[src/rtl/sd_pulse_spacer.sv]
// Event-rate conditioner: counts incoming single-cycle events and re-emits them
// as single-cycle pulses spaced exactly `gap` cycles apart while backlog exists.
module sd_pulse_spacer #(
  parameter int width = 4,
  parameter int gap   = 8,
  parameter int tw    = 4
) (
  input  logic             clk,
  input  logic             reset,
  input  logic             pulse_in,
  input  logic             ovf_clr,
  output logic             pulse_out,
  output logic [width-1:0] pending,
  output logic             overflow
);

  typedef enum logic {IDLE, SPACE} state_t;

  localparam logic [width-1:0] CAP    = '1;
  // SPACE lasts gap-1 cycles; the timer counts down to zero inclusive.
  localparam logic [tw-1:0]    RELOAD = tw'(gap - 2);

  state_t           state_q, state_d;
  logic [tw-1:0]    timer_q, timer_d;
  logic             pulse_out_q, pulse_out_d;
  logic [width-1:0] pending_q, pending_d;
  logic             overflow_q, overflow_d;
  logic             emit;
  logic             drop;

  // Saturating update of the backlog count; an increment at full is discarded.
  function automatic logic [width-1:0] sat_step(input logic [width-1:0] cnt,
                                                input logic inc,
                                                input logic dec);
    logic [width-1:0] res;
    res = cnt;
    if (inc && !dec) begin
      if (cnt != CAP) res = cnt + 1'b1;
    end else if (dec && !inc) begin
      if (cnt != '0) res = cnt - 1'b1;
    end
    return res;
  endfunction

  always_comb begin
    emit        = (state_q == IDLE) && ((pending_q != '0) || pulse_in);
    drop        = pulse_in && !emit && (pending_q == CAP);
    pulse_out_d = emit;
    pending_d   = sat_step(pending_q, pulse_in, emit);
    overflow_d  = overflow_q;
    if (drop)         overflow_d = 1'b1;
    else if (ovf_clr) overflow_d = 1'b0;
    state_d = state_q;
    timer_d = timer_q;
    if (emit) begin
      state_d = SPACE;
      timer_d = RELOAD;
    end else if (state_q == SPACE) begin
      if (timer_q == '0) state_d = IDLE;
      else               timer_d = timer_q - 1'b1;
    end
  end

  always_ff @(posedge clk) begin
    if (reset) begin
      state_q     <= IDLE;
      timer_q     <= '0;
      pulse_out_q <= 1'b0;
      pending_q   <= '0;
      overflow_q  <= 1'b0;
    end else begin
      state_q     <= state_d;
      timer_q     <= timer_d;
      pulse_out_q <= pulse_out_d;
      pending_q   <= pending_d;
      overflow_q  <= overflow_d;
    end
  end

  assign pulse_out = pulse_out_q;
  assign pending   = pending_q;
  assign overflow  = overflow_q;

endmodule

[config.mk]
export PLATFORM = asap7
export DESIGN_NAME = sd_pulse_spacer
export DESIGN_NICKNAME = d
export VERILOG_FILES = /design/src/rtl/sd_pulse_spacer.sv
export SDC_FILE = /design/constraint.sdc
export NUM_CORES = 1
export LEC_CHECK = 0
export BUFFER_PORTS_ARGS = -buffer_cell BUFx2_ASAP7_75t_R
export CORE_ASPECT_RATIO = 0.9
export CORE_MARGIN = 1.5
export CORE_UTILIZATION = 30
export CORNER = BC
export DETAILED_ROUTE_END_ITERATION = 8
export PLACE_DENSITY = 0.58
export SYNTH_ARGS = -nofsm -noshare
export SYNTH_HDL_FRONTEND = slang
export SYNTH_SLANG_ARGS = --single-unit
[constraint.sdc]
# times in ps, capacitances in fF
create_clock -name clk -period 560 [get_ports clk]
set_input_delay 140 -clock clk [delete_from_list [all_inputs] [get_ports clk]]
set_output_delay 140 -clock clk [all_outputs]
set_load 3 [all_outputs]
==> flow_summary.ini, run 1 <==
[global_route]
grt_max_degree = 9
grt_pass1_wl_um = 260
grt-ovfl-total = 0
grt_pass1_vias = 590
grtUsageTotal = 0.0286

[clocking]
root_buffer = BUFx2
cts_max_level = 1
cts.repair.resized = 0
cts.clk_slew.worst_paths_ps = 15
cts_setup_buffers = 0
cts_buffer_depth = 2
clock_latency_ps = 29
cts-buffers-inserted = 3
cts_tree = built
hold_buffers = 0
clkSinkCount = 11

[synth]
synth_cells = 70
ys_warn_count = 1
syn_nets = 75
avgSynthCellArea_um2 = 0.121
synth_comb_area_leader = simple AND/OR/NAND/NOR gates
yosys.cell_types.count = 24
syn-cell-area_um2 = 8.44
synth_fa_ha_area_frac = 0.0242
synth_seq_cells = 11
synth_compound_area_frac = 0.193
synth_xor_area_frac = 0
yosysSeqAreaShare = 0.380
synth_simple_gate_area_frac = 0.314

[worst_setup_path]
cpMaxStageDelayCell = DFFHQNx1
cp.arrival_ps = 123
startpoint_type = register
crit_chain = INVx1, BUFx2
required_ps = 420
max_stage_delay_ps = 52
critPathKind = reg -> out
worst_setup_path_end_kind = primary output
cp_max_fo = 7

[sta]
fmax_ghz = 3.81
period_share = 0.469
period_minus_slack_ps = 263
fin_ws_ps = 297
max_slew.worst_pin.slew_ps = 44.6
rsz0062_at_grt = false
skew_ps = 1.60
maxSlewViolCount = 0
hold_violations = 0
finalSetupTns_ps = 0
slew_headroom = 0.861
setup_violations = 0

[routing]
wl_m2_um = 67
remaining_drc_errors = 0
dr_wl_m3_um = 66
ant_nets = 0
drt-wirelength-per-cell_um = 1.25
first_pass_iters = 2
vias_per_cell = 5.28
drtIter0Drc = 11
vias = 623
dr_wl_m4_um = 10
wl_um = 147

[floorplanning]
coreArea_um2 = 27.0
rows = 18
start_util = 0.312
die_area_um2 = 69.0
ios = 10
die_h_um = 8.03
die_w_um = 8.59

[power_and_ir_drop]
seq_power_share = 0.386
power_density_nw_per_um2 = 13900
p_int_mw = 0.0862
p_sw_mw = 0.0574
p_leak_nw = 5.85
ir_worst_vdd_mv = 4.53
swShare = 0.400
pwr-share-comb = 0.479
clock_power_share = 0.136

[finish]
drive_above_1_share = 0.317
area_growth_syn_to_layout_pct = 22.8
n_antenna_cell = 0
nets = 88
final_cell_mix = INVx1 (14), BUFx2 (13), DFFHQNx1 (11), AO21x1 (7), NOR2x1 (5)
final_common_cell = INVx1

[run_status]
status = finished, final reports clean

[placed_design]
gp_routability_congestion = 0.459
pre_cts_ws_ps = 279
io_buffers = 9
dp_hpwl_um = 116

[flow_run]
drv_cap = 0

[worst_hold_path]
min_path_type = reg -> reg
==> path summary, 6_finish.rpt <==
kind | slack, ps | cells after the start | start | endpoint
max reg2reg | 366 | 7 | state_q | pending[2]
min reg2reg | 48 | 2 | overflow | overflow
min | 48 | 2 | overflow | overflow
max | 297 | 2 | pending[0] | pending[0]
==> flip-flops by register name (all words and copies together), names as in the netlist <==
signal / cells
pending: 4
pulse_out: 1
timer_q: 4
overflow: 1
state_q: 1
==> power by group through the flow <==
stage | Sequential [mW] | Combinational [mW] | Clock (mW)
6_report | 0.0554 | 0.0688 | 0.0195
5_1_grt | 0.0562 | 0.0722 | 0.0214
4_1_cts | 0.0553 | 0.0692 | 0.0202
3_5_place_dp | 0.0565 | 0.0688 | 0
3_3_place_gp | 0.0563 | 0.0687 | 0
2_1_floorplan | 0.0551 | 0.0598 | 0
==> cell usage after synthesis <==
master | count | area share
OR3x1 | 2 | 0.021
AND2x2 | 3 | 0.031
NOR3x1 | 1 | 0.019
NOR2x1 | 5 | 0.052
OAI21x1 | 1 | 0.014
INVx1 | 14 | 0.073
OR5x1 | 2 | 0.028
OR2x2 | 1 | 0.010
AO21x1 | 7 | 0.073
INVx2 | 1 | 0.0069
OR4x2 | 1 | 0.014
AND4x1 | 1 | 0.012
FAx1 | 1 | 0.024
AOI211x1 | 1 | 0.021
OAI22x1 | 1 | 0.017
OA211x2 | 3 | 0.041
AND3x1 | 4 | 0.041
OR4x1 | 1 | 0.012
AOI21x1 | 2 | 0.028
AND4x2 | 3 | 0.041
BUFx2 | 1 | 0.0086
AND3x2 | 1 | 0.012
NAND2x1 | 2 | 0.021
DFFHQNx1 | 11 | 0.38
==> per-layer routing <==
metal	GRT usage	part of all wire	vias up
M1	-	-	261
M2	0.0638	0.46	337
M3	0.0501	0.45	20
M4	0.0190	0.068	5
M5	0.00769	0.020	0
M6	0	0	0
M7	0	0	-
==> critical path: cells and delay by family, from the launching register on <==
family	cells	cell delay [ps]
buffers and inverters	2	41
flip-flops	1	52
==> metrics by stage <==
| step | power [mW] | util | area [um^2] | hold slack (ps) | cells |
|---|---|---|---|---|---|
| after CTS | 0.145 | 0.383 | 10.4 | 47.7 | 118 |
| after global routing | 0.150 | 0.383 | 10.4 | 49.5 | 118 |
| after detailed placement | 0.125 | 0.373 | 10.1 | 47.0 | 114 |
| after floorplan | 0.115 | - | 8.44 | 44.2 | 70 |
| final | 0.144 | 0.383 | 10.4 | 47.5 | 118 |
| after global placement | 0.125 | 0.373 | 10.1 | 46.2 | 114 |
==> logic make-up (layout without fill, tap and decap cells) <==
logic type / count (synthesis) / in the layout
buf+inv: 16 / 28
fa+ha+maj: 1 / 1
compound gates: 15 / 15
simple gates: 27 / 27
flops: 11 / 11
==> cell type report <==
class	instances	area [um^2]
fillers	144	16.7
multi-input cells	43	4.49
clock buffers	4	0.292
well taps	36	1.05
flip-flops and latches	11	3.21
inverters	15	0.671
repair buffers	9	0.656
Note: power is estimated with default switching activity, not from simulation.
==> run 2, diff against run 1 <==
==> constraint.sdc (replaced) <==
# times in ps, capacitances in fF
create_clock -name clk -period 265 [get_ports clk]
set_input_delay 66.25 -clock clk [delete_from_list [all_inputs] [get_ports clk]]
set_output_delay 66.25 -clock clk [all_outputs]
set_load 3 [all_outputs]
==> run 2 against run 1 <==
Highest routed layer unchanged. Worst hold slack improved by 0.22 ps. Register-to-register slack got worse by 290 ps. Cell count did not move. Die area did not move. Combinational power rose by 110%. Final area did not move. Global-route usage rose by 0.090 points. Wire length rose by 2.7%. Core utilization did not move.
==> flow_summary.ini, run 2 (same netlist as run 1, synthesis figures left out) <==
[clocking]
clock_latency_ps = 30
root_buffer = BUFx2
clkSinkCount = 11
cts_buffer_depth = 2
cts.clk_slew.worst_paths_ps = 16
hold_buffers = 0
cts-buffers-inserted = 3
cts_setup_buffers = 0
cts_max_level = 1
cts_tree = built
cts.repair.resized = 0

[flow_run]
drv_cap = 0

[routing]
vias_per_cell = 5.27
remaining_drc_errors = 0
ant_nets = 0
drtIter0Drc = 21
wl_um = 151
drt-wirelength-per-cell_um = 1.28
first_pass_iters = 3
vias = 622

[floorplanning]
coreArea_um2 = 27.0
die_h_um = 8.03
rows = 18
start_util = 0.312
ios = 10
die_w_um = 8.59
die_area_um2 = 69.0

[global_route]
grt_max_degree = 9
grt-ovfl-total = 0
grtUsageTotal = 0.0295
grt_pass1_wl_um = 263
grt_pass1_vias = 609

[sta]
setup_violations = 0
period_share = 0.729
maxSlewViolCount = 0
rsz0062_at_grt = false
skew_ps = 1.65
hold_violations = 0
max_slew.worst_pin.slew_ps = 44.1
fin_ws_ps = 71.8
finalSetupTns_ps = 0
fmax_ghz = 5.18
period_minus_slack_ps = 193
slew_headroom = 0.862

[worst_setup_path]
cp_max_fo = 8
r2r_start = state_q
cp_num_buf_inv = 2
reg2reg_to = pending[2]
worst_setup_path_end_kind = register
crit_path_frequent_cell = AO21x1
r2r_slack_ps = 72
reg2reg_depth = 7
cp_top_family = flip-flops
critPathKind = reg -> reg
startpoint_type = register
max_stage_delay_ps = 52
cp.arrival_ps = 217
crit_chain = INVx2, NAND2x1, FAx1, INVx1, AND4x2, AO21x1, AO21x1
cpMaxStageDelayCell = DFFHQNx1
required_ps = 289

[worst_hold_path]
hold_start = overflow
hold_end = overflow
min_path_type = reg -> reg
worstHoldPathCells = 2

[placed_design]
dp_hpwl_um = 115
io_buffers = 9
pre_cts_ws_ps = 58.7
dp.cells = 114
gp_routability_congestion = 0.459

[power_and_ir_drop]
finalPower_mw = 0.304
p_leak_nw = 5.85
ir_worst_vdd_mv = 9.46
power_density_nw_per_um2 = 29300

[finish]
final_cell_mix = INVx1 (14), BUFx2 (13), DFFHQNx1 (11), AO21x1 (7), NOR2x1 (5)
final_common_cell = INVx1
stdcell_count = 118
drive_above_1_share = 0.317
area_growth_syn_to_layout_pct = 22.8
n_antenna_cell = 0
nets = 88

[run_status]
status = finished, final reports clean
[run 2: tightest hold or removal path: cells and delay by family (launching register included)]
family / cells / cell delay (ps)
compound gates: 1 / 8
flops: 1 / 40
simple gates: 1 / 13
[run 2: final cells by class]
class	instances	area (um^2)
fill	141	16.7
multi-input combinational	43	4.49
sequential	11	3.21
tap	36	1.05
inverter	15	0.671
timing repair buffer	9	0.656
clock buffer	4	0.292
[run 2: metal layers]
layer | track usage | wire [um]
M6 | 0 | 0
M7 | 0 | 0
M5 | 0.00946 | 3
M2 | 0.0674 | 73
M4 | 0.0184 | 10
M3 | 0.0501 | 64
[run 2: power breakdown]
group | internal, mW | switching [mW]
sequential | 0.0936 | 0.0235
clock | 0.0200 | 0.0215
combinational | 0.0685 | 0.0769
total | 0.182 | 0.122
[run 2: worst max path at each step]
stage | end | start | depth (start not counted) | slack, ps
after floorplan | pending[2] | state_q | 7 | 78
after global placement | pending[2] | pulse_in | 7 | 62
after detailed placement | pending[2] | pulse_in | 7 | 59
after CTS | pending[2] | state_q | 7 | 71
after global routing | pending[2] | state_q | 7 | 64
final | pending[2] | state_q | 7 | 72
[run 2: through the flow]
step	utilization	instance area, um^2	hold slack, ps
2_1_floorplan	-	8.44	44.2
3_3_place_gp	0.373	10.1	46.2
3_5_place_dp	0.373	10.1	47.0
4_1_cts	0.383	10.4	47.7
5_1_grt	0.383	10.4	49.5
6_report	0.383	10.4	47.7
==> run 3, diff against run 2 <==
--- a/config.mk
+++ b/config.mk
@@ -5,6 +5,7 @@
 export SDC_FILE = /design/constraint.sdc
 export NUM_CORES = 1
 export LEC_CHECK = 0
+export ABC_AREA = 1
 export BUFFER_PORTS_ARGS = -buffer_cell BUFx2_ASAP7_75t_R
 export CORE_ASPECT_RATIO = 0.9
 export CORE_MARGIN = 1.5
==> constraint.sdc (replaced) <==
# times in ps, capacitances in fF
create_clock -name clk -period 178 [get_ports clk]
set_input_delay 44.5 -clock clk [delete_from_list [all_inputs] [get_ports clk]]
set_output_delay 44.5 -clock clk [all_outputs]
set_load 3 [all_outputs]
==> run 3 against run 2 <==
Wire length up 5.3%. Clock skew fell by 0.25 ps. Clock-buffer cell count stayed put. Synthesized cell count grew 10%. Critical endpoint is now pending[0].
==> flow_summary.ini, run 3 <==
[finish]
drive_above_1_share = 0.406
stdcell_count = 134
final_cell_mix = BUFx2 (13), NOR2x1 (11), INVx1 (10), DFFHQNx1 (10), NAND2x1 (9)
n_antenna_cell = 0
final_common_cell = BUFx2
area_growth_syn_to_layout_pct = 25.9
nets = 102
nFillCells = 152
final_area_um2 = 12.6

[floorplanning]
die_w_um = 9.09
ios = 10
die_h_um = 8.48
start_util = 0.323
rows = 19
die_area_um2 = 77.1
coreArea_um2 = 31.0

[clocking]
clock_latency_ps = 30
cts_tree = built
hold_buffers = 0
cts.clk_slew.worst_paths_ps = 15
clkSinkCount = 11
cts_max_level = 1
cts-buffers-inserted = 3
cts_buffer_depth = 2
root_buffer = BUFx2

[sta]
slew_headroom = 0.847
hold_slack_ps = 23.8
period_minus_slack_ps = 168
max_slew.worst_pin.slew_ps = 49.1
rsz0062_at_grt = false
period_share = 0.946
finalSetupTns_ps = 0
fmax_ghz = 5.94
maxSlewViolCount = 0
skew_ps = 1.40
setup_violations = 0
hold_violations = 0

[run_status]
status = finished, final reports clean

[global_route]
grt_max_degree = 8
busiest_layer = M2
grt_pass1_vias = 580
m4_usage = 0.0159
grt-ovfl-total = 0
grtUsageTotal = 0.0280
grt_pass1_wl_um = 255
grtUsagem3 = 0.0456
m2_usage = 0.0632

[synth]
avgSynthCellArea_um2 = 0.130
ys_warn_count = 1
synth_cells = 77
async_flop_share = 0
syn-cell-area_um2 = 10.0
yosysSeqAreaShare = 0.320
synth_seq_cells = 11
synth_top_cell_by_area = DFFHQNx1
yosysTopAreaCellShare = 0.320
synth_area_leaders = DFFHQNx1 (32%), NOR2x1 (9.6%), NAND2x1 (7.9%), AOI21x1 (7.0%), NOR2x2 (5.8%)
yosys-top-cells-count = DFFHQNx1 (11), NOR2x1 (11), INVx1 (10), NAND2x1 (9), AOI21x1 (6)
syn_nets = 82
yosys.cell_types.count = 22
synth-main-ff-cell = DFFHQNx1

[worst_setup_path]
required_ps = 134
worst_setup_path_end_kind = primary output
cp.arrival_ps = 124
max_stage_delay_ps = 44
cp_top_family = buffers and inverters
crit_chain = INVx1, BUFx3, BUFx2
r2r_start = pending[0]
startpoint_type = register
cp_max_fo = 3
critPathKind = reg -> out
worstSetupStartpoint = pending[0]
cp_num_buf_inv = 3
cpMaxStageDelayCell = DFFHQNx2

[placed_design]
postPlaceCellArea_um2 = 12.2
gp_routability_congestion = 0.455
dp.cells = 129
io_buffers = 9
dp_hpwl_um = 130

[worst_hold_path]
min_path_type = in -> reg
hold_start = reset

[routing]
ant_nets = 0
drtIter0Drc = 6
first_pass_iters = 2
drt-wirelength-per-cell_um = 1.19
remaining_drc_errors = 0
vias = 631
vias_per_cell = 4.71
wl_um = 159

[power_and_ir_drop]
p_leak_nw = 7.30
power_density_nw_per_um2 = 48400
ir_worst_vdd_mv = 7.65

[flow_run]
drv_cap = 0
[run 3: per-stage QoR]
step / power [mW] / worst slack [ps] / utilization
floorplan: 0.485 / 16.4 / -
global placement: 0.550 / 13.3 / 0.394
detailed placement: 0.548 / 13.4 / 0.394
finish: 0.611 / 9.64 / 0.406
global route: 0.633 / 4.42 / 0.406
CTS: 0.616 / 8.20 / 0.406
[run 3: cell families after synthesis]
| logic type | synth area share |
|---|---|
| AO/OA/AOI/OAI | 0.199 |
| XOR/XNOR | 0.0495 |
| adder cells (fa/ha/maj) | 0.0204 |
| buffers and inverters | 0.0684 |
| flip-flops | 0.320 |
| AND/OR/NAND/NOR | 0.342 |
[run 3: cell type report]
class	count	area [um^2]	share of cell area
repair buffers	15	1.18	0.0936
clock buffers	4	0.292	0.0231
inverters	13	0.685	0.0543
well taps	38	1.11	0.0879
multi-input cells	53	6.12	0.486
flip-flops and latches	11	3.22	0.255
[run 3: timing repair]
| action | CTS | global route |
|---|---|---|
| setup buffers | 1 | 0 |
| hold endpoints to repair | 0 | 0 |
| resized for setup | 1 | 0 |
| endpoints found under the setup margin | 1 | 0 |
[run 3: final timing paths]
| kind | to | slack (ps) | cells after the start |
|---|---|---|---|
| worst max-delay path | pending[0] | 10 | 3 |
| worst min-delay path | pending[2] | 24 | 2 |
| worst max register to register | pending[1] | 18 | 8 |
| worst min register to register | timer_q[3] | 45 | 2 |
[run 3: report_power, final]
group / leakage [nW] / switching (mW) / internal, mW
Clock: 0.174 / 0.0319 / 0.0298
Sequential: 1.81 / 0.0281 / 0.146
Combinational: 5.32 / 0.214 / 0.161
Total: 7.30 / 0.274 / 0.337
[run 3: metal layers]
layer	share of wire	wire length [um]	vias to the layer above
M1	-	-	273
M2	0.46	73	326
M3	0.41	65	25
M4	0.082	13	7
M5	0.038	6	0
M6	0	0	0
M7	0	0	-
